### src/rtl/pwm_pkg.sv
`default_nettype none
// ============================================================================
// Module  : pwm_pkg
// Brief   : Shared constants for the PWM line sequencer (widths, states, err bits).
// Revision: 1.0
// ============================================================================
package pwm_pkg;

    localparam int PWM_DATA_W = 8;
    localparam logic [PWM_DATA_W-1:0] PWM_CNT_MAX = 8'hFF;

    localparam int ERR_UNDERRUN = 0;
    localparam int ERR_OVERRUN  = 1;

    typedef logic [1:0] state_t;
    localparam state_t ST_IDLE  = 2'd0;
    localparam state_t ST_CLEAR = 2'd1;
    localparam state_t ST_RUN   = 2'd2;

endpackage
`default_nettype wire

### src/rtl/pwm_shadow_buf.sv
`default_nettype none
// ============================================================================
// Module  : pwm_shadow_buf
// Brief   : Collects one duty byte per channel into a shadow set; commit empties it.
// Revision: 1.0
// ============================================================================
module pwm_shadow_buf
    import pwm_pkg::*;
#(
    parameter int CHANNELS = 8,
    parameter int DATA_W   = PWM_DATA_W
) (
    input  logic                       clk,
    input  logic                       rst,
    input  logic                       in_valid,
    input  logic [DATA_W-1:0]          in_data,
    input  logic                       commit,
    output logic                       in_ready,
    output logic                       shadow_full,
    output logic [CHANNELS*DATA_W-1:0] shadow
);

    localparam int IDX_W = (CHANNELS > 1) ? $clog2(CHANNELS) : 1;
    localparam logic [IDX_W-1:0] LAST_IDX = IDX_W'(CHANNELS - 1);

    logic [IDX_W-1:0] widx_q, widx_d;
    logic             full_q, full_d;
    logic             accept;

    assign accept      = in_valid & ~full_q;
    assign in_ready    = ~full_q;
    assign shadow_full = full_q;

    // Commit only happens while full and accept only while not full, so they never collide.
    always_comb begin
        widx_d = widx_q;
        full_d = full_q;
        if (commit) begin
            full_d = 1'b0;
        end
        if (accept) begin
            if (widx_q == LAST_IDX) begin
                widx_d = '0;
                full_d = 1'b1;
            end else begin
                widx_d = widx_q + IDX_W'(1);
            end
        end
    end

    always_ff @(posedge clk or negedge rst) begin
        if (!rst) begin
            widx_q <= '0;
            full_q <= 1'b0;
        end else begin
            widx_q <= widx_d;
            full_q <= full_d;
        end
    end

    for (genvar k = 0; k < CHANNELS; k++) begin : g_ch
        logic [DATA_W-1:0] byte_q, byte_d;

        always_comb begin
            byte_d = byte_q;
            if (accept && (widx_q == IDX_W'(k))) begin
                byte_d = in_data;
            end
        end

        always_ff @(posedge clk or negedge rst) begin
            if (!rst) begin
                byte_q <= '0;
            end else begin
                byte_q <= byte_d;
            end
        end

        assign shadow[k*DATA_W +: DATA_W] = byte_q;
    end

endmodule
`default_nettype wire

### src/rtl/pwm_line_sequencer.sv
`default_nettype none
// ============================================================================
// Module  : pwm_line_sequencer
// Brief   : Commits shadow duty set on hsync rise, clears counter, runs one PWM period.
// Revision: 1.0
// ============================================================================
module pwm_line_sequencer
    import pwm_pkg::*;
#(
    parameter int CHANNELS = 8,
    parameter int DATA_W   = PWM_DATA_W
) (
    input  logic                       clk,
    input  logic                       rst,
    input  logic                       hsync,
    input  logic                       in_valid,
    input  logic [DATA_W-1:0]          in_data,
    output logic                       in_ready,
    input  logic [DATA_W-1:0]          count,
    output logic                       cnt_clr,
    output logic                       pwm_en,
    output logic [CHANNELS*DATA_W-1:0] duty,
    output logic                       line_done,
    output logic [1:0]                 err,
    input  logic                       err_clr
);

    state_t                      state_q, state_d;
    logic                        hsync_d_q;
    logic [CHANNELS*DATA_W-1:0]  duty_q, duty_d;
    logic                        cnt_clr_q, cnt_clr_d;
    logic                        pwm_en_q, pwm_en_d;
    logic                        line_done_q, line_done_d;
    logic [1:0]                  err_q, err_d, err_set;

    logic                        hs_rise;
    logic                        commit;
    logic                        shadow_full;
    logic [CHANNELS*DATA_W-1:0]  shadow;

    assign hs_rise = hsync & ~hsync_d_q;
    assign commit  = (state_q == ST_IDLE) && hs_rise && shadow_full;

    pwm_shadow_buf #(
        .CHANNELS (CHANNELS),
        .DATA_W   (DATA_W)
    ) u_shadow (
        .clk         (clk),
        .rst         (rst),
        .in_valid    (in_valid),
        .in_data     (in_data),
        .commit      (commit),
        .in_ready    (in_ready),
        .shadow_full (shadow_full),
        .shadow      (shadow)
    );

    always_comb begin
        state_d     = state_q;
        duty_d      = duty_q;
        cnt_clr_d   = 1'b0;
        pwm_en_d    = 1'b0;
        line_done_d = 1'b0;
        err_set     = 2'b00;
        case (state_q)
            ST_IDLE: begin
                if (hs_rise) begin
                    if (shadow_full) begin
                        duty_d    = shadow;
                        cnt_clr_d = 1'b1;
                        state_d   = ST_CLEAR;
                    end else begin
                        err_set[ERR_UNDERRUN] = 1'b1;
                    end
                end
            end
            ST_CLEAR: begin
                pwm_en_d = 1'b1;
                state_d  = ST_RUN;
                if (hs_rise) begin
                    err_set[ERR_OVERRUN] = 1'b1;
                end
            end
            ST_RUN: begin
                if (hs_rise) begin
                    err_set[ERR_OVERRUN] = 1'b1;
                end
                // Counter at terminal value closes the 256-count period.
                if (count == PWM_CNT_MAX) begin
                    line_done_d = 1'b1;
                    state_d     = ST_IDLE;
                end else begin
                    pwm_en_d = 1'b1;
                end
            end
            default: begin
                state_d = ST_IDLE;
            end
        endcase
        err_d = (err_clr ? 2'b00 : err_q) | err_set;
    end

    always_ff @(posedge clk or negedge rst) begin
        if (!rst) begin
            state_q     <= ST_IDLE;
            hsync_d_q   <= 1'b0;
            duty_q      <= '0;
            cnt_clr_q   <= 1'b0;
            pwm_en_q    <= 1'b0;
            line_done_q <= 1'b0;
            err_q       <= 2'b00;
        end else begin
            state_q     <= state_d;
            hsync_d_q   <= hsync;
            duty_q      <= duty_d;
            cnt_clr_q   <= cnt_clr_d;
            pwm_en_q    <= pwm_en_d;
            line_done_q <= line_done_d;
            err_q       <= err_d;
        end
    end

    assign duty      = duty_q;
    assign cnt_clr   = cnt_clr_q;
    assign pwm_en    = pwm_en_q;
    assign line_done = line_done_q;
    assign err       = err_q;

endmodule
`default_nettype wire
### config.mk
export PLATFORM = asap7
export DESIGN_NAME = pwm_line_sequencer
export DESIGN_NICKNAME = d
export VERILOG_FILES = /design/src/rtl/pwm_pkg.sv /design/src/rtl/pwm_shadow_buf.sv /design/src/rtl/pwm_line_sequencer.sv
export SDC_FILE = /design/constraint.sdc
export NUM_CORES = 1
export LEC_CHECK = 0
export BUFFER_PORTS_ARGS = -buffer_cell BUFx2_ASAP7_75t_R
export CAP_MARGIN = 20
export CORE_ASPECT_RATIO = 0.8
export CORE_UTILIZATION = 58
export CORNER = BC
export CTS_CLUSTER_DIAMETER = 40
export CTS_CLUSTER_SIZE = 8
export DETAILED_ROUTE_END_ITERATION = 10
export PLACE_DENSITY = 0.81
export SYNTH_ARGS = -nofsm -noshare
export SYNTH_HDL_FRONTEND = slang
export SYNTH_SLANG_ARGS = --single-unit
### constraint.sdc
# times in ps, capacitances in fF
create_clock -name clk -period 220 [get_ports clk]
set_input_delay 22 -clock clk [delete_from_list [all_inputs] [get_ports clk]]
set_output_delay 22 -clock clk [all_outputs]
set_load 2 [all_outputs]
### asap7_excerpts/config.mk
# Excerpt of asap7/config.mk
# The design's config.mk overrides what is set with ?=.
export DONT_USE_CELLS          = *x1p*_ASAP7* *xp*_ASAP7*
export DONT_USE_CELLS          += SDF* ICG*
export IO_PLACER_H             ?= M4
export IO_PLACER_V             ?= M5
export MIN_ROUTING_LAYER       ?= M2
export MIN_CLK_ROUTING_LAYER   ?= M4
export MAX_ROUTING_LAYER       ?= M7
### asap7_excerpts/tech.lef
# Excerpt of asap7/lef/asap7_tech_1x_201209.lef
LAYER M1
  TYPE ROUTING ;
  DIRECTION VERTICAL ;
  PITCH 0.036 ;
  WIDTH 0.018 ;
END M1
LAYER M2
  TYPE ROUTING ;
  DIRECTION HORIZONTAL ;
  WIDTH 0.018 ;
  PITCH 0.045 0.036 ;
END M2
LAYER M3
  TYPE ROUTING ;
  DIRECTION VERTICAL ;
  PITCH 0.036 ;
  WIDTH 0.018 ;
END M3
LAYER M4
  TYPE ROUTING ;
  DIRECTION HORIZONTAL ;
  PITCH 0.048 ;
  WIDTH 0.024 ;
END M4
LAYER M5
  TYPE ROUTING ;
  DIRECTION VERTICAL ;
  PITCH 0.048 ;
  WIDTH 0.024 ;
END M5
LAYER M6
  TYPE ROUTING ;
  DIRECTION HORIZONTAL ;
  PITCH 0.064 ;
  WIDTH 0.032 ;
END M6
LAYER M7
  TYPE ROUTING ;
  DIRECTION VERTICAL ;
  PITCH 0.064 ;
  WIDTH 0.032 ;
  TYPE ROUTING ;
  DIRECTION VERTICAL ;
END M7
# Excerpt of asap7/lef/asap7sc7p5t_28_R_1x_220121a.lef
SITE asap7sc7p5t
  CLASS CORE ;
  SIZE 0.054 BY 0.270 ;
END asap7sc7p5t
### asap7_excerpts/setRC.tcl
# Excerpt of asap7/setRC.tcl
# kohm/um and fF/um, for estimates until the routed wires are extracted.
set_layer_rc -layer M2 -resistance 4.62311E-02 -capacitance 1.84542E-01
set_layer_rc -layer M3 -resistance 3.63251E-02 -capacitance 1.53955E-01
set_layer_rc -layer M4 -resistance 2.03083E-02 -capacitance 1.89434E-01
set_layer_rc -layer M5 -resistance 1.93005E-02 -capacitance 1.71593E-01
set_layer_rc -layer M6 -resistance 1.18619E-02 -capacitance 1.76146E-01
set_layer_rc -layer M7 -resistance 1.25311E-02 -capacitance 1.47030E-01
set_wire_rc -signal -resistance 3.23151E-02 -capacitance 1.73323E-01
set_wire_rc -clock -resistance 5.13971E-02 -capacitance 1.44549E-01
### asap7_excerpts/cells.lib
/* Excerpt of the cell library that the flow read, with its values unchanged. Cells: for some kinds
   of gate, the type with the most total area after synthesis of run 1. It also covers part of the
   worst setup path after layout of run 1. Delay tables are given for some arcs of that path, cut to
   the rows and columns near its slews and loads. Of an arc's conditions, only those that set its
   delay on the path are kept. All files have the units and conditions of the first. Other cells,
   attributes and tables are omitted. */
/* asap7/lib/NLDM/asap7sc7p5t_INVBUF_RVT_FF_nldm_220122.lib.gz */
library (asap7sc7p5t_INVBUF_RVT_FF_nldm_211120) {
  delay_model : table_lookup;
  capacitive_load_unit (1,ff);
  leakage_power_unit : "1pW";
  time_unit : "1ps";
  voltage_unit : "1V";
  nom_temperature : 0;
  nom_voltage : 0.77;
  operating_conditions (PVT_0P77V_0C) {
    process : 1;
    temperature : 0;
    voltage : 0.77;
  }
  lu_table_template (delay_template_7x7_x1) {
    variable_1 : input_net_transition;
    variable_2 : total_output_net_capacitance;
  }
  cell (BUFx3_ASAP7_75t_R) {
    area : 0.08748;
    pin (Y) {
      direction : output;
      function : "A";
      max_capacitance : 92.16;
      timing () {
        related_pin : "A";
        timing_sense : positive_unate;
        timing_type : combinational;
        cell_rise (delay_template_7x7_x1) {
          index_1 ("40, 80");
          index_2 ("5.76, 11.52, 23.04");
          values ( \
            "24.0605, 29.4169, 39.6587", \
            "28.8689, 34.2457, 44.549" \
          );
        }
        cell_fall (delay_template_7x7_x1) {
          index_1 ("10, 20");
          index_2 ("11.52, 23.04, 46.08");
          values ( \
            "22.91, 31.9999, 49.9048", \
            "26.0084, 35.091, 52.977" \
          );
        }
      }
    }
    pin (A) {
      direction : input;
      capacitance : 0.693513;
    }
  }
  cell (INVx1_ASAP7_75t_R) {
    area : 0.04374;
    leakage_power () {
      value : 32.6162;
    }
    pin (Y) {
      direction : output;
      function : "!A";
      max_capacitance : 46.08;
    }
    pin (A) {
      direction : input;
      capacitance : 0.683716;
    }
  }
}
/* asap7/lib/NLDM/asap7sc7p5t_OA_RVT_FF_nldm_211120.lib.gz */
library (asap7sc7p5t_OA_RVT_FF_nldm_211120) {
  lu_table_template (delay_template_7x7_x1) {
    variable_1 : input_net_transition;
    variable_2 : total_output_net_capacitance;
  }
  cell (OA21x2_ASAP7_75t_R) {
    area : 0.10206;
    leakage_power () {
      value : 118.393;
    }
    pin (Y) {
      direction : output;
      function : "(A1 * B) + (A2 * B)";
      max_capacitance : 92.16;
      timing () {
        related_pin : "B";
        timing_sense : positive_unate;
        timing_type : combinational;
        when : "(A1 * !A2)";
        cell_rise (delay_template_7x7_x1) {
          index_1 ("5, 10, 20");
          index_2 ("1.44, 2.88, 5.76");
          values ( \
            "16.2206, 18.7715, 23.1502", \
            "17.1387, 19.688, 24.067", \
            "18.9316, 21.4773, 25.8598" \
          );
        }
      }
    }
    pin (A1) {
      direction : input;
      capacitance : 0.618357;
    }
    pin (A2) {
      direction : input;
      capacitance : 0.64849;
    }
    pin (B) {
      direction : input;
      capacitance : 0.636321;
    }
  }
}
/* asap7/lib/NLDM/asap7sc7p5t_SIMPLE_RVT_FF_nldm_211120.lib.gz */
library (asap7sc7p5t_SIMPLE_RVT_FF_nldm_250407) {
  lu_table_template (delay_template_7x7) {
    variable_1 : input_net_transition;
    variable_2 : total_output_net_capacitance;
  }
  cell (NAND2x1_ASAP7_75t_R) {
    area : 0.08748;
    cell_leakage_power : 73.0228;
    leakage_power () {
      value : 73.0228;
    }
    pin (Y) {
      direction : output;
      function : "(!A) + (!B)";
      max_capacitance : 46.08;
      timing () {
        related_pin : "B";
        timing_sense : negative_unate;
        timing_type : combinational;
        cell_rise (delay_template_7x7) {
          index_1 ("20, 40");
          index_2 ("0.72, 1.44, 2.88");
          values ( \
            "10.0462, 12.84, 17.2648", \
            "13.3297, 16.99, 22.7989" \
          );
        }
      }
    }
    pin (A) {
      direction : input;
      capacitance : 1.07898;
    }
    pin (B) {
      direction : input;
      capacitance : 1.08055;
    }
  }
  cell (NAND2x2_ASAP7_75t_R) {
    area : 0.1458;
    pin (Y) {
      direction : output;
      function : "(!A) + (!B)";
      max_capacitance : 92.16;
      timing () {
        related_pin : "A";
        timing_sense : negative_unate;
        timing_type : combinational;
        cell_fall (delay_template_7x7) {
          index_1 ("5, 10, 20");
          index_2 ("2.88, 5.76");
          values ( \
            "7.15703, 10.1113", \
            "8.15721, 11.1602", \
            "9.50071, 12.9205" \
          );
        }
      }
    }
    pin (A) {
      direction : input;
      capacitance : 2.09909;
    }
    pin (B) {
      direction : input;
      capacitance : 2.22176;
    }
  }
  cell (OR4x1_ASAP7_75t_R) {
    area : 0.10206;
    pin (Y) {
      direction : output;
      function : "(A) + (B) + (C) + (D)";
      max_capacitance : 46.08;
      timing () {
        related_pin : "D";
        timing_sense : positive_unate;
        timing_type : combinational;
        cell_fall (delay_template_7x7) {
          index_1 ("10, 20, 40");
          index_2 ("0.72, 1.44, 2.88");
          values ( \
            "26.2724, 29.148, 33.85", \
            "27.7786, 30.6621, 35.3639", \
            "30.1552, 33.0999, 37.8695" \
          );
        }
      }
    }
    pin (A) {
      direction : input;
      capacitance : 0.65693;
    }
    pin (B) {
      direction : input;
      capacitance : 0.613645;
    }
    pin (C) {
      direction : input;
      capacitance : 0.612334;
    }
    pin (D) {
      direction : input;
      capacitance : 0.630443;
    }
  }
}
/* asap7/lib/NLDM/asap7sc7p5t_SEQ_RVT_FF_nldm_220123.lib */
library (asap7sc7p5t_SEQ_RVT_FF_nldm_220123) {
  lu_table_template (delay_template_7x7) {
    variable_1 : input_net_transition;
    variable_2 : total_output_net_capacitance;
  }
  cell (DFFASRHQNx1_ASAP7_75t_R) {
    area : 0.37908;
    leakage_power () {
      value : 190.671;
    }
    pin (QN) {
      direction : output;
      function : "IQN";
      max_capacitance : 46.08;
      timing () {
        related_pin : "CLK";
        timing_sense : non_unate;
        timing_type : rising_edge;
        cell_rise (delay_template_7x7) {
          index_1 ("10, 20");
          index_2 ("5.76, 11.52");
          values ( \
            "57.5094, 74.0094", \
            "60.2201, 76.7139" \
          );
        }
      }
    }
    pin (CLK) {
      direction : input;
      capacitance : 0.503152;
    }
    pin (D) {
      direction : input;
      capacitance : 0.623429;
    }
    pin (RESETN) {
      direction : input;
      capacitance : 0.802909;
    }
    pin (SETN) {
      direction : input;
      capacitance : 1.16446;
    }
    ff (IQN,IQNN) {
      clear : "!SETN";
      clocked_on : "CLK";
      next_state : "!D";
      preset : "!RESETN";
    }
  }
}
# Yosys cells after proc, flatten, opt, wreduce, memory -nomap -nowiden
# Index checks and enable logic that the tools add are counted.
[classes]
add_sub_neg = 1
multipliers = 0
div_mod_pow = 0
order_cmp = 0
n_eq_ne = 13
shift = 0
muxes = 21
bitwise = 5
reduce_logical = 15
[ops]
columns = ["operator", "n"]
rows = [
  ["$mux 1", 14],
  ["$eq 3x3->1 const B", 4],
  ["$logic_and 1x1->1", 10],
  ["$eq 8x8->1 const B", 1],
  ["$mux 2", 4],
  ["$eq 3x2->1 const B", 2],
  ["$pmux 2 s3", 1],
  ["$reduce_and 3->1", 2],
  ["$ne 2x2->1 const B", 2],
  ["$add 3x1->3 const B", 1],
  ["$eq 3x1->1 const B", 1],
  ["$logic_not 3->1", 1],
  ["$mux 3", 1],
  ["$and 1x1->1", 2],
  ["$eq 2x1->1 const B", 1],
  ["$eq 2x2->1 const B", 1],
  ["$logic_not 2->1", 1],
  ["$ne 2x1->1 const B", 1],
  ["$not 1->1", 2],
  ["$or 2x2->2", 1],
  ["$pmux 1 s2", 1],
  ["$reduce_or 2->1", 1],
]
[totals]
register_bits = 140
latch_bits = 0
ramBits = 0
romBits = 0
input_bits = 21
out_inout_bits = 70
wordCells = 72
n_memories = 0

# Depth between registers and ports, before layout
# Gate-level depths: netlist of run 1.
[logic_depth]
depth_word = 7
depth_mapped = 7
depth_no_buf = 4

# Hierarchy
# Synthesis of run 1 repeated with hierarchy kept, for this count alone.
[hier_totals]
hier_cells = 601
hier_area_um2 = 92.350
[by_module_without_submodules]
columns = ["mod", "n_inst", "cells_each", "area_per_inst_um2", "seq_area_each_um2"]
rows = [
  ["pwm_line_sequencer", 1, 302, 46.496, 27.294],
  ["pwm_shadow_buf", 1, 299, 45.854, 25.777],
]

# Least setup slack after synthesis of run 1
# Ideal clock, no wire load.
[synth_timing]
kind = "register -> register"
from = "register u_shadow.full_q, in the netlist u_shadow.shadow_full"
to = "register u_shadow.g_ch[7].byte_q[6]"
setup_time_ps = 14.6
t_arrival_ps = 161.3
t_required_ps = 205.4
path_slack_ps = 44.1
path_stages_with_launch = 8
path_buffers = 3
synth_period_minus_slack_ps = 175.9
cell_sequence = "DFFASRHQNx1 > BUFx6f > NAND2x2 > OR4x1 > BUFx6f > BUFx12f > NAND2x2 > OA21x2"
[synth_between]
elab_chain_cells = 3
[synth_lines]
columns = ["element", "line_no", "source"]
rows = [
  ["start, declared", "pwm_shadow_buf.sv:27", "logic full_q, full_d;"],
  ["start signal, assigned", "pwm_shadow_buf.sv:57", "full_q <= full_d;"],
  ["$not 1->1", "pwm_shadow_buf.sv:30", "assign accept = in_valid & ~full_q;"],
  ["$and 1x1->1", "pwm_shadow_buf.sv:30", ""],
  ["$logic_and 1x1->1", "pwm_shadow_buf.sv:66", "if (accept && (widx_q == IDX_W'(k))) begin"],
  ["end signal, assigned", "pwm_shadow_buf.sv:75", "byte_q <= byte_d;"],
  ["end, declared", "pwm_shadow_buf.sv:62", "logic [DATA_W-1:0] byte_q, byte_d;"],
]
# Every way passes these cells.
# A chain may end at the register's enable or synchronous reset.

# Worst setup path in the final report of run 1
[layout_timing]
from = "register u_shadow.full_q, in the netlist u_shadow.shadow_full"
to = "register u_shadow.g_ch[7].byte_q[1]"
# Same word-level chain as after synthesis.

# Use of the excerpt's cells after synthesis of run 1
[synth_cell_usage]
columns = ["cell_type", "n", "total_area_um2"]
rows = [
  ["DFFASRHQNx1", 140, 53.071],
  ["OA21x2", 104, 10.614],
  ["NAND2x1", 103, 9.010],
  ["INVx1", 72, 3.149],
  ["NAND2x2", 3, 0.437],
  ["OR4x1", 3, 0.306],
  ["BUFx3", 3, 0.262],
  ["other types (22)", 105, 12.758],
  ["all cells", 533, 89.609],
]

# Worst setup path after layout of run 1, arc by arc
# With extracted wires. A load is pins plus wire; the timer also models wire resistance, so a delay can differ from the table's value at that load.
[layout_launch]
kind = "register -> register"
launch_clk_at_ps = 61.7
[layout_arcs]
columns = ["cell_type", "arc", "edges", "wire_delay_in_ps", "input_slew_ps", "load_cap_fF", "arc_delay_ps"]
rows = [
  ["DFFASRHQNx1", "CLK to QN", "rise to rise", 0.0, 11.6, 7.08, 61.5],
  ["BUFx3", "A to Y", "rise to rise", 0.3, 52.7, 6.18, 25.7],
  ["NAND2x2", "A to Y", "rise to fall", 0.9, 17.2, 3.76, 10.0],
  ["OR4x1", "D to Y", "fall to fall", 0.1, 16.7, 0.76, 27.4],
  ["BUFx3", "A to Y", "fall to fall", 0.1, 10.8, 18.44, 26.0],
  ["NAND2x1", "B to Y", "fall to rise", 4.9, 39.7, 1.09, 15.1],
  ["OA21x2", "B to Y", "rise to rise", 0.1, 16.8, 0.85, 17.3],
]
[layout_capture]
t_arrival_ps = 251.2
t_required_ps = 269.4
path_slack_ps = 18.2

==> results of run 1 <==
-- where the power goes --
| group | switching, mW | internal (mW) | leakage [nW] | total (mW) |
|---|---|---|---|---|
| clock | 0.386 | 0.630 | 5.02 | 1.02 |
| combinational | 0.747 | 0.851 | 31.2 | 1.60 |
| sequential | 0.295 | 1.65 | 17.1 | 1.95 |
| total | 1.43 | 3.13 | 53.3 | 4.56 |
-- Yosys cell counts, drive strengths merged --
master,n,area [um^2]
AND2,3,0.3208
AND3,1,0.08748
AND4,2,0.2041
AND5,4,0.9914
AO21,24,2.100
AO22,1,0.1312
AO32,1,0.1166
BUF,31,5.263
DFFASRHQN,140,53.07
INV,77,3.441
NAND2,106,9.448
NOR2,24,2.100
OA21,104,10.61
OAI21,4,0.4666
OR3,2,0.1895
OR4,3,0.3062
OR5,2,0.2333
TIEHI,1,0.04374
XNOR2,2,0.3208
XOR2,1,0.1604
-- path summary, 6_finish.rpt --
check | to | slack (ps) | depth (start not counted)
setup / recovery | u_shadow.g_ch[7].byte_q[1] | 18 | 6
hold / removal | u_shadow.g_ch[6].byte_q[3] | 3 | 4
setup reg to reg | u_shadow.g_ch[7].byte_q[1] | 18 | 6
hold reg to reg | duty[16] | 47 | 2
max in group asynchronous | u_shadow.g_ch[2].byte_q[4] | 187 | 4
min in group asynchronous | u_shadow.g_ch[0].byte_q[6] | 5 | 4
-- cell usage in the layout (no fill, tap or decap), types with 2 or more instances in the layout --
cell type and instances:
DFFASRHQNx1 140, TIEHIx1 140, BUFx2 129, OA21x2 104
NAND2x1 103, INVx1 72, NOR2x1 24, AO21x1 24
BUFx3 19, BUFx10 16, INVx2 5, OAI21x1 4
INVx4 4, BUFx12 4, BUFx6f 4, NAND2x2 3
OR4x1 3, AND5x2 3, BUFx8 3, AND4x1 2
OR5x1 2, AND2x2 2, XNOR2x2 2, INVx3 2
-- metal layers --
metal  GRT usage, %  part of all wire (%)  up-vias
M7                0                     0        -
M3            19.14                    49      438
M6                0                     0        0
M4            4.600                    16       64
M1                -                     -     2086
M5            2.810                   2.7        0
M2            24.18                    33     3189
-- cell type report --
type	count	share of cell area, %
Clock buffer	24	4.394
Clock inverter	7	0.5443
Inverter	77	3.133
Multi-Input combinational cell	284	25.30
Sequential cell	140	48.32
Tap cell	80	2.124
Tie cell	140	5.575
Timing Repair Buffer	152	10.61
-- timing repair --
action / in CTS / in global routing
hold buffers: 40 / 0
endpoints found under the hold margin: 92 / 0
setup buffers: 0 / 0
-- worst max-delay path, cell delays in order, from the launching register on --
cell and delay, ps:
DFFASRHQNx1 61, BUFx3 26, NAND2x2 10, OR4x1 27, BUFx3 26, NAND2x1 15
OA21x2 17
-- state kept, by name (all words and copies together), names as in the netlist, 2 cells and up --
| signal | cells |
|---|---|
| duty | 64 |
| u_shadow.g_ch.byte_q | 64 |
| u_shadow.widx_q | 3 |
| err | 2 |
| state_q | 2 |
-- kinds of logic (layout without fill, tap and decap cells) --
group	Yosys count	after routing	synth area share (%)
AND/OR/NAND/NOR	147	147	15.49
XOR/XNOR	3	3	0.5369
flip-flops	140	140	59.23
buffers and inverters	108	260	9.714
AO/OA/AOI/OAI	134	134	14.99
other	1	140	0.04881
==> reports/qor.csv, run 1 <==
stage,metric,value,unit
flow_run,Max-Cap Viols,0,
cts,Clock Pin Slew Worst Setup and Hold Paths,12,ps
finish,area delta synth->final,22.57,%
sta,hold slack,3.198,ps
pwr,power per cell area,41550,nW/um^2
worst_hold_path,hold path start,in_data[3],
pwr,maximum vdd drop,14.12,mV
finish,final net count,833,
grt,total global-route track usage,10.18,%
finish,area of the multi-input gates,27.79,um^2
synth,warning count from the yosys run,1,
floorplan,Initial Utilization,60.02,%
setup_path,Critical Path Source Type,flip-flop,
finish,Final Cell Area,109.8,um^2
sta,Tmin final,201.8,ps
pwr,Power Total,4.563,mW
routing,drt total wl,1672,um
finish,fin util,73.56,%
floorplan,die width,15.90,um
sta,max frequency,4955,MHz
placement,worst slack at placement,23.82,ps
setup_path,kind of critical path,flip-flop to flip-flop,
setup_path,crit path from,u_shadow.shadow_full,
finish,n_diodes,0,
routing,Avg WL per Cell,1.850,um
finish,fin cells,904,
synth,Post-Synthesis Cell Area,89.61,um^2
grt,GRT overflow,0,
setup_path,reg-to-reg startpoint,u_shadow.shadow_full,
floorplan,chip height,13.12,um
sta,# setup viols final,0,
synth,synthesized area per cell,0.1681,um^2
finish,register area,53.07,um^2
finish,Fillers,708,
routing,detail-routed via count per cell,6.390,
cts,clock latency on the worst-skew pair,63,ps
routing,M3 wire length,818,um
pwr,Lkg Pwr,53.27,nW
cts,CTS buffer count,17,
routing,router iterations before antenna repair,4,
sta,Final Cycle Share,91.74,%
outcome,run status,"finished, final reports clean",
floorplan,die area,208.5,um^2
grt,largest net degree at the start of global routing,32,
synth,unique cell type count in the Yosys netlist,29,
sta,fin worst setup slack,18.17,ps
routing,DR iter-0 viols,140,
routing,DR vias,5777,
sta,clk_skew,4.941,ps
placement,RD Place Congestion,0.5733,
synth,Seq cells post-synth,140,
floorplan,Core Box Area,149.3,um^2
grt,number of global-route vias before repair,5298,
sta,RSZ-0062 raised after global routing,no,
placement,placed inst area,101.5,um^2
grt,first-pass GRT wire length,2680,um
setup_path,Setup crit end kind,flip-flop,
setup_path,Critical Path Fanout Max,17,
routing,antenna-violating nets left,0,
cts,CTS root buffer,BUFx4,
sta,"Slew Viols, Final",0,
floorplan,I/O Pins,91,
routing,DR WL M4,260,um
routing,M2 wire length,548,um
setup_path,critical path data required time,269,ps
placement,dpl cells,833,
setup_path,CP Data Arrival Time,251,ps
cts,CTS tree,done,
sta,final hold vios,0,
routing,DR DRC count,0,
floorplan,number of cell rows,40,
synth,sequential-to-total area share from yosys stat,59.23,%
worst_hold_path,Min-Delay Path Class,input port to flip-flop,
sta,Relative slew margins,68.78,%
sta,Tightest Pin Transition,99.90,ps
cts,Clock Sinks,140,
synth,Post-Syn Instances,533,
cts,"Gates resized, CTS repair",0,
cts,CTS Buffer Depth,2,
placement,DPL Wire Length,1093,um
finish,ratio of cells with drive above 1 in the final layout,37.01,%
cts,CTS H-tree lvls,4,
placement,IO Port Bufs,90,
sta,setup TNS,0,ps
(Power assumes the default switching activity.)
==> run 2: changes to the inputs <==
--- a/config.mk
+++ b/config.mk
@@ -8,12 +8,14 @@
 export BUFFER_PORTS_ARGS = -buffer_cell BUFx2_ASAP7_75t_R
 export CAP_MARGIN = 20
 export CORE_ASPECT_RATIO = 0.8
+export CORE_MARGIN = 1
 export CORE_UTILIZATION = 58
 export CORNER = BC
 export CTS_CLUSTER_DIAMETER = 40
 export CTS_CLUSTER_SIZE = 8
 export DETAILED_ROUTE_END_ITERATION = 10
 export PLACE_DENSITY = 0.81
+export RECOVER_POWER = 100
 export SYNTH_ARGS = -nofsm -noshare
 export SYNTH_HDL_FRONTEND = slang
 export SYNTH_SLANG_ARGS = --single-unit
==> run 2 against run 1 <==
Against the previous run: final area decreased by 0.93%; clock power barely moved; worst hold slack worse by 0.33 ps; clock skew is 1.1 ps higher; clock-buffer cell count unchanged; non-clock buffer count is the same; maximum frequency shrank 1.2%; die area unchanged; sequential power is essentially flat; critical path type unchanged; highest routed layer unchanged.
==> reports/qor.csv, run 2 (synthesized netlist as in run 1, its figures left out) <==
stage,metric,value,unit,change
finish,final net count,833,,unchanged
placement,worst slack at placement,23.82,ps,unchanged
floorplan,number of cell rows,40,,unchanged
sta,Tmin final,204.3,ps,+2.443 ps
setup_path,slowest cell delay on critical path,50,ps,-11 ps
cts,CTS tree,done,,
cts,CTS H-tree lvls,4,,unchanged
cts,CTS Buffer Depth,2,,unchanged
sta,setup TNS,0,ps,unchanged
cts,Clock Pin Slew Worst Setup and Hold Paths,11,ps,about the same
pwr,Power Total,4.542,mW,-0.48%
setup_path,CP Data Arrival Time,251,ps,about the same
routing,DR vias,5732,,-0.78%
setup_path,Top delay family on crit path,simple AND/OR/NAND/NOR gates,,
cts,postcts setup bufs,0,,unchanged
cts,"Gates resized, CTS repair",0,,unchanged
setup_path,critical path data required time,267,ps,-2 ps
sta,Relative slew margins,65.55,%,-3.2 points
sta,Final Cycle Share,92.85,%,+1.1 points
routing,Avg WL per Cell,1.848,um,about the same
grt,largest net degree at the start of global routing,32,,unchanged
finish,ratio of cells with drive above 1 in the final layout,36.65,%,-0.36 points
pwr,power per cell area,41740,nW/um^2,+0.46%
sta,fin worst setup slack,15.73,ps,-2.443 ps
finish,area delta synth->final,21.43,%,
finish,fin cells,904,,unchanged
floorplan,die width,15.90,um,unchanged
pwr,Lkg Pwr,52.11,nW,-2.2%
grt,first-pass GRT wire length,2680,um,unchanged
floorplan,Initial Utilization,60.02,%,unchanged
outcome,run status,"finished, final reports clean",,
pwr,maximum vdd drop,14.11,mV,about the same
placement,IO Port Bufs,90,,unchanged
setup_path,Critical Path Fanout Max,25,,+8
routing,router iterations before antenna repair,4,,unchanged
cts,CTS root buffer,BUFx4,,
sta,max frequency,4895,MHz,-1.2%
sta,RSZ-0062 raised after global routing,no,,
sta,clk_skew,6.027,ps,+1.086 ps
placement,dpl cells,833,,unchanged
floorplan,chip height,13.12,um,unchanged
finish,"most common cell after layout, fill and taps aside",BUFx2,,
finish,n_diodes,0,,unchanged
grt,total global-route track usage,10.18,%,unchanged
placement,RD Place Congestion,0.5733,,unchanged
setup_path,CP Buf/Inv Count,1,,-1
floorplan,Core Box Area,149.3,um^2,unchanged
routing,DR DRC count,0,,unchanged
finish,most frequent cells in the layout,"BUFx2 (147), DFFASRHQNx1 (140), TIEHIx1 (140)",,
flow_run,Max-Cap Viols,0,,unchanged
worst_hold_path,Min-Delay Path Class,input port to flip-flop,,
floorplan,die area,208.5,um^2,unchanged
sta,Tightest Pin Transition,110.2,ps,+10.32 ps
sta,"Slew Viols, Final",0,,unchanged
grt,GRT overflow,0,,unchanged
floorplan,I/O Pins,91,,unchanged
setup_path,Setup crit end kind,flip-flop,,
cts,Clock Sinks,140,,unchanged
routing,detail-routed via count per cell,6.341,,-0.78%
cts,CTS buffer count,17,,unchanged
routing,DR iter-0 viols,152,,+8.6%
setup_path,Critical Path Source Type,flip-flop,,
setup_path,kind of critical path,flip-flop to flip-flop,,
routing,drt total wl,1671,um,about the same
setup_path,CP max stage cell,DFFASRHQNx1,,
cts,clock latency on the worst-skew pair,64,ps,about the same
setup_path,cell breakdown of the critical path,"AND4x1, AND2x4, BUFx2, OA21x2",,
placement,DPL Wire Length,1093,um,unchanged
sta,final hold vios,0,,unchanged
grt,number of global-route vias before repair,5298,,unchanged
sta,# setup viols final,0,,unchanged
routing,antenna-violating nets left,0,,unchanged
run 2: worst register-to-register path, stage delays in order (launching register included):
cell         delay (ps)
DFFASRHQNx1          50
AND4x1               36
AND2x4               34
BUFx2                42
OA21x2               26
run 2: what timing repair did:
action,CTS,global route
endpoints found under the hold margin,92,0
setup endpoints to repair,0,0
hold buffers,40,0
run 2: power by group:
group | internal, mW | switching (mW) | leakage [nW]
combinational | 0.840 | 0.737 | 30.0
sequential | 1.65 | 0.295 | 17.1
clock | 0.630 | 0.385 | 5.02
run 2: metal layers:
| layer | wire, um | vias to the layer above | share of wire [%] | track usage [%] |
|---|---|---|---|---|
| M5 | 44 | 0 | 2.6 | 2.810 |
| M1 | - | 2086 | - | - |
| M3 | 820 | 419 | 49 | 19.14 |
| M4 | 251 | 60 | 15 | 4.600 |
| M6 | 0 | 0 | 0 | 0 |
| M7 | 0 | - | 0 | 0 |
| M2 | 554 | 3167 | 33 | 24.18 |
run 2: stage by stage:
step | instance area [um^2] | utilization, % | hold WS, ps
after CTS | 109.8 | 73.56 | 2.049
after global placement | 101.5 | 67.98 | 25.25
after floorplan | 95.69 | - | 5.097
after global routing | 108.8 | 72.88 | 0.1175
final | 108.8 | 72.88 | 2.869
after detailed placement | 101.5 | 67.98 | 25.43
run 2: final timing paths:
kind	cells after the start	slack [ps]	to	startpoint
max	4	16	duty[26]	state_q[1]
min	4	3	u_shadow.g_ch[6].byte_q[3]	in_data[3]
max reg2reg	4	16	duty[26]	state_q[1]
min reg2reg	2	46	duty[16]	u_shadow.g_ch[2].byte_q[0]
max in group asynchronous	4	172	duty[6]	rst
min in group asynchronous	4	10	duty[58]	rst
run 2: cell type report:
cell class	instances	area, um^2
fill	726	40.49
timing repair buffer	152	11.15
sequential	140	53.07
clock inverter	7	0.5978
clock buffer	24	4.826
tap	80	2.333
inverter	77	3.441
tie	140	6.124
multi-input combinational	284	27.26
==> run 3: changes to the inputs <==
--- a/config.mk
+++ b/config.mk
@@ -5,16 +5,17 @@
 export SDC_FILE = /design/constraint.sdc
 export NUM_CORES = 1
 export LEC_CHECK = 0
+export ABC_AREA = 1
 export BUFFER_PORTS_ARGS = -buffer_cell BUFx2_ASAP7_75t_R
 export CAP_MARGIN = 20
 export CORE_ASPECT_RATIO = 0.8
 export CORE_MARGIN = 1
-export CORE_UTILIZATION = 58
+export CORE_UTILIZATION = 60
 export CORNER = BC
 export CTS_CLUSTER_DIAMETER = 40
 export CTS_CLUSTER_SIZE = 8
 export DETAILED_ROUTE_END_ITERATION = 10
-export PLACE_DENSITY = 0.81
+export PLACE_DENSITY = 0.82
 export RECOVER_POWER = 100
 export SYNTH_ARGS = -nofsm -noshare
 export SYNTH_HDL_FRONTEND = slang
==> run 3 against run 2 <==
Against the previous run: register-to-register slack got worse by 9 ps; critical path depth did not move; worst hold slack better by 2.1 ps; sequential share of layout area down 9.9 points; critical path type unchanged; largest power group is now combinational logic; critical endpoint is now duty[50].
==> reports/qor.csv, run 3 <==
stage,metric,value,unit,change
routing,antenna-violating nets left,0,,unchanged
placement,RD Place Congestion,0.5534,,-3.5%
floorplan,I/O Pins,91,,unchanged
sta,"Slew Viols, Final",0,,unchanged
cts,Clock Sinks,140,,unchanged
cts,clock latency on the worst-skew pair,61,ps,-3 ps
worst_hold_path,Min-Delay Path Class,input port to flip-flop,,
routing,Avg WL per Cell,1.859,um,+0.60%
finish,n_diodes,0,,unchanged
floorplan,chip height,14.45,um,+10%
finish,ratio of cells with drive above 1 in the final layout,20.59,%,-16 points
synth,Synth top cells by count,"DFFASRHQNx1 (140), INVx1 (137), OAI21x1 (130)",,
synth,Post-Synthesis Cell Area,116.2,um^2,+30%
routing,router iterations before antenna repair,4,,unchanged
cts,CTS buffer count,17,,unchanged
synth,Seq cells post-synth,140,,unchanged
synth,top-area cell type share of the netlist area,45.68,%,-14 points
placement,IO Port Bufs,90,,unchanged
synth,ranking of synthesized cells by area,"DFFASRHQNx1 (46%), NAND3x1 (18%), OAI21x1 (13%), NAND2x1 (9.6%), INVx1 (5.2%)",,
sta,Tightest Pin Transition,173.7,ps,+63.48 ps
sta,Relative slew margins,45.72,%,-20 points
sta,final hold vios,0,,unchanged
setup_path,Top delay family on crit path,simple AND/OR/NAND/NOR gates,,
grt,number of global-route vias before repair,6742,,+27%
synth,warning count from the yosys run,1,,unchanged
floorplan,number of cell rows,45,,+13%
synth,cell taking the most area after synthesis,DFFASRHQNx1,,
grt,largest net degree at the start of global routing,67,,+110%
setup_path,cell breakdown of the critical path,"AND2x2, BUFx2, NAND3x1, NAND2x1",,
pwr,power per cell area,35970,nW/um^2,-14%
routing,DR DRC count,0,,unchanged
pwr,Lkg Pwr,64.33,nW,+23%
synth,sequential-to-total area share from yosys stat,45.68,%,-14 points
finish,fin util,72.54,%,-0.35 points
setup_path,slowest cell delay on critical path,52,ps,+2 ps
sta,RSZ-0062 raised after global routing,no,,
sta,clk_skew,3.804,ps,-2.223 ps
finish,Fillers,936,,+29%
routing,detail-routed via count per cell,6.447,,+1.7%
floorplan,Core Box Area,188.3,um^2,+26%
floorplan,Initial Utilization,61.70,%,+1.7 points
cts,CTS H-tree lvls,4,,unchanged
flow_run,Max-Cap Viols,0,,unchanged
synth,unique cell type count in the Yosys netlist,22,,-24%
synth,Post-Syn Instances,766,,+44%
routing,DR iter-0 viols,178,,+17%
cts,"Gates resized, CTS repair",0,,unchanged
synth,most frequent cell after synthesis,DFFASRHQNx1,,
sta,max frequency,4695,MHz,-4.1%
routing,drt total wl,2064,um,+24%
sta,Final Cycle Share,96.82,%,+4.0 points
setup_path,reg-to-reg startpoint,state_q[1],,
floorplan,die width,17.56,um,+10%
synth,ys async rst share,100.0,%,unchanged
setup_path,CP Data Arrival Time,268,ps,+17 ps
grt,GRT overflow,0,,unchanged
grt,total global-route track usage,10.41,%,+0.23 points
cts,CTS tree,done,,
pwr,maximum vdd drop,11.96,mV,-15%
setup_path,critical path data required time,275,ps,+8 ps
setup_path,Setup crit end kind,flip-flop,,
finish,most frequent cells in the layout,"DFFASRHQNx1 (140), TIEHIx1 (140), INVx1 (137)",,
outcome,run status,"finished, final reports clean",,
setup_path,CP Buf/Inv Count,1,,unchanged
setup_path,Critical Path Fanout Max,32,,+28%
synth,top_reg_cell synth,DFFASRHQNx1,,
setup_path,kind of critical path,flip-flop to flip-flop,,
finish,final net count,1028,,+23%
setup_path,CP max stage cell,BUFx2,,
setup_path,crit path from,state_q[1],,
cts,CTS root buffer,BUFx4,,
grt,first-pass GRT wire length,3372,um,+26%
sta,hold slack,4.981,ps,+2.112 ps
cts,CTS Buffer Depth,2,,unchanged
placement,DPL Wire Length,1451,um,+33%
sta,setup TNS,0,ps,unchanged
sta,Tmin final,213.0,ps,+8.738 ps
worst_hold_path,hold path start,err_clr,,
pwr,Power Total,4.914,mW,+8.2%
sta,# setup viols final,0,,unchanged
cts,Clock Pin Slew Worst Setup and Hold Paths,11,ps,about the same
floorplan,die area,253.6,um^2,+22%
setup_path,Critical Path Source Type,flip-flop,,
finish,area delta synth->final,17.57,%,
synth,synthesized area per cell,0.1517,um^2,-9.8%
routing,DR vias,7156,,+25%
[run 3: worst min-delay path, cell delays in order]
cell and delay, ps:
BUFx2 10, BUFx2 12, BUFx2 14, OAI22x1 6
BUFx2 13
[run 3: logic make-up (layout without fill, tap and decap cells)]
logic type,Yosys count,after routing,share of synthesized area [%]
buffers and inverters,205,320,10.27
xor gates and xnor gates,2,2,0.2761
DFF,140,140,45.68
AOI/OAI and AO/OA,134,134,13.40
other,1,140,0.03765
and+or+nand+nor,284,284,30.33
[run 3: area by class of cell]
type / instances / area [um^2] / share of cell area [%]
well taps: 90 / 2.624 / 1.921
clock inverters: 2 / 0.1458 / 0.1067
clock buffers: 30 / 5.672 / 4.152
multi-input cells: 420 / 51.07 / 37.39
tie cells: 140 / 6.124 / 4.483
inverters: 147 / 6.707 / 4.910
flip-flops and latches: 140 / 53.07 / 38.86
repair buffers: 141 / 11.17 / 8.177
[run 3: path summary, 6_finish.rpt]
| check | to | slack, ps | cells after the start |
|---|---|---|---|
| worst max-delay path | duty[50] | 7 | 4 |
| worst min-delay path | err[0] | 5 | 5 |
| worst max register to register | duty[50] | 7 | 4 |
| worst min register to register | duty[20] | 44 | 3 |
| max in group asynchronous | err[0] | 138 | 5 |
| min in group asynchronous | duty[26] | 23 | 5 |
[run 3: layer usage]
metal | GRT usage (%) | up-vias | wire length (um)
M5 | 2.339 | 0 | 49
M3 | 21.83 | 427 | 1109
M1 | - | 2709 | -
M2 | 23.54 | 3958 | 684
M7 | 0 | - | 0
M6 | 0 | 0 | 0
M4 | 3.127 | 62 | 221
[run 3: repair_timing]
item	4_1_cts	5_1_grt
setup buffers	0	0
endpoints found under the hold margin	93	0
hold buffers	28	0
[run 3: where the power goes]
part	total (mW)	internal [mW]	switching (mW)
clock	1.07	0.707	0.368
sequential	1.52	1.37	0.142
combinational	2.32	0.642	1.68
total	4.91	2.72	2.19
[run 3: stage by stage]
step | instance area, um^2 | worst slack [ps] | cells
3_5_place_dp | 129.3 | 20.41 | 1050
4_1_cts | 137.2 | 14.94 | 1110
3_3_place_gp | 129.3 | 24.44 | 1050
2_1_floorplan | 122.3 | 33.59 | 905
6_report | 136.6 | 6.990 | 1110
5_1_grt | 136.6 | 4.192 | 1110
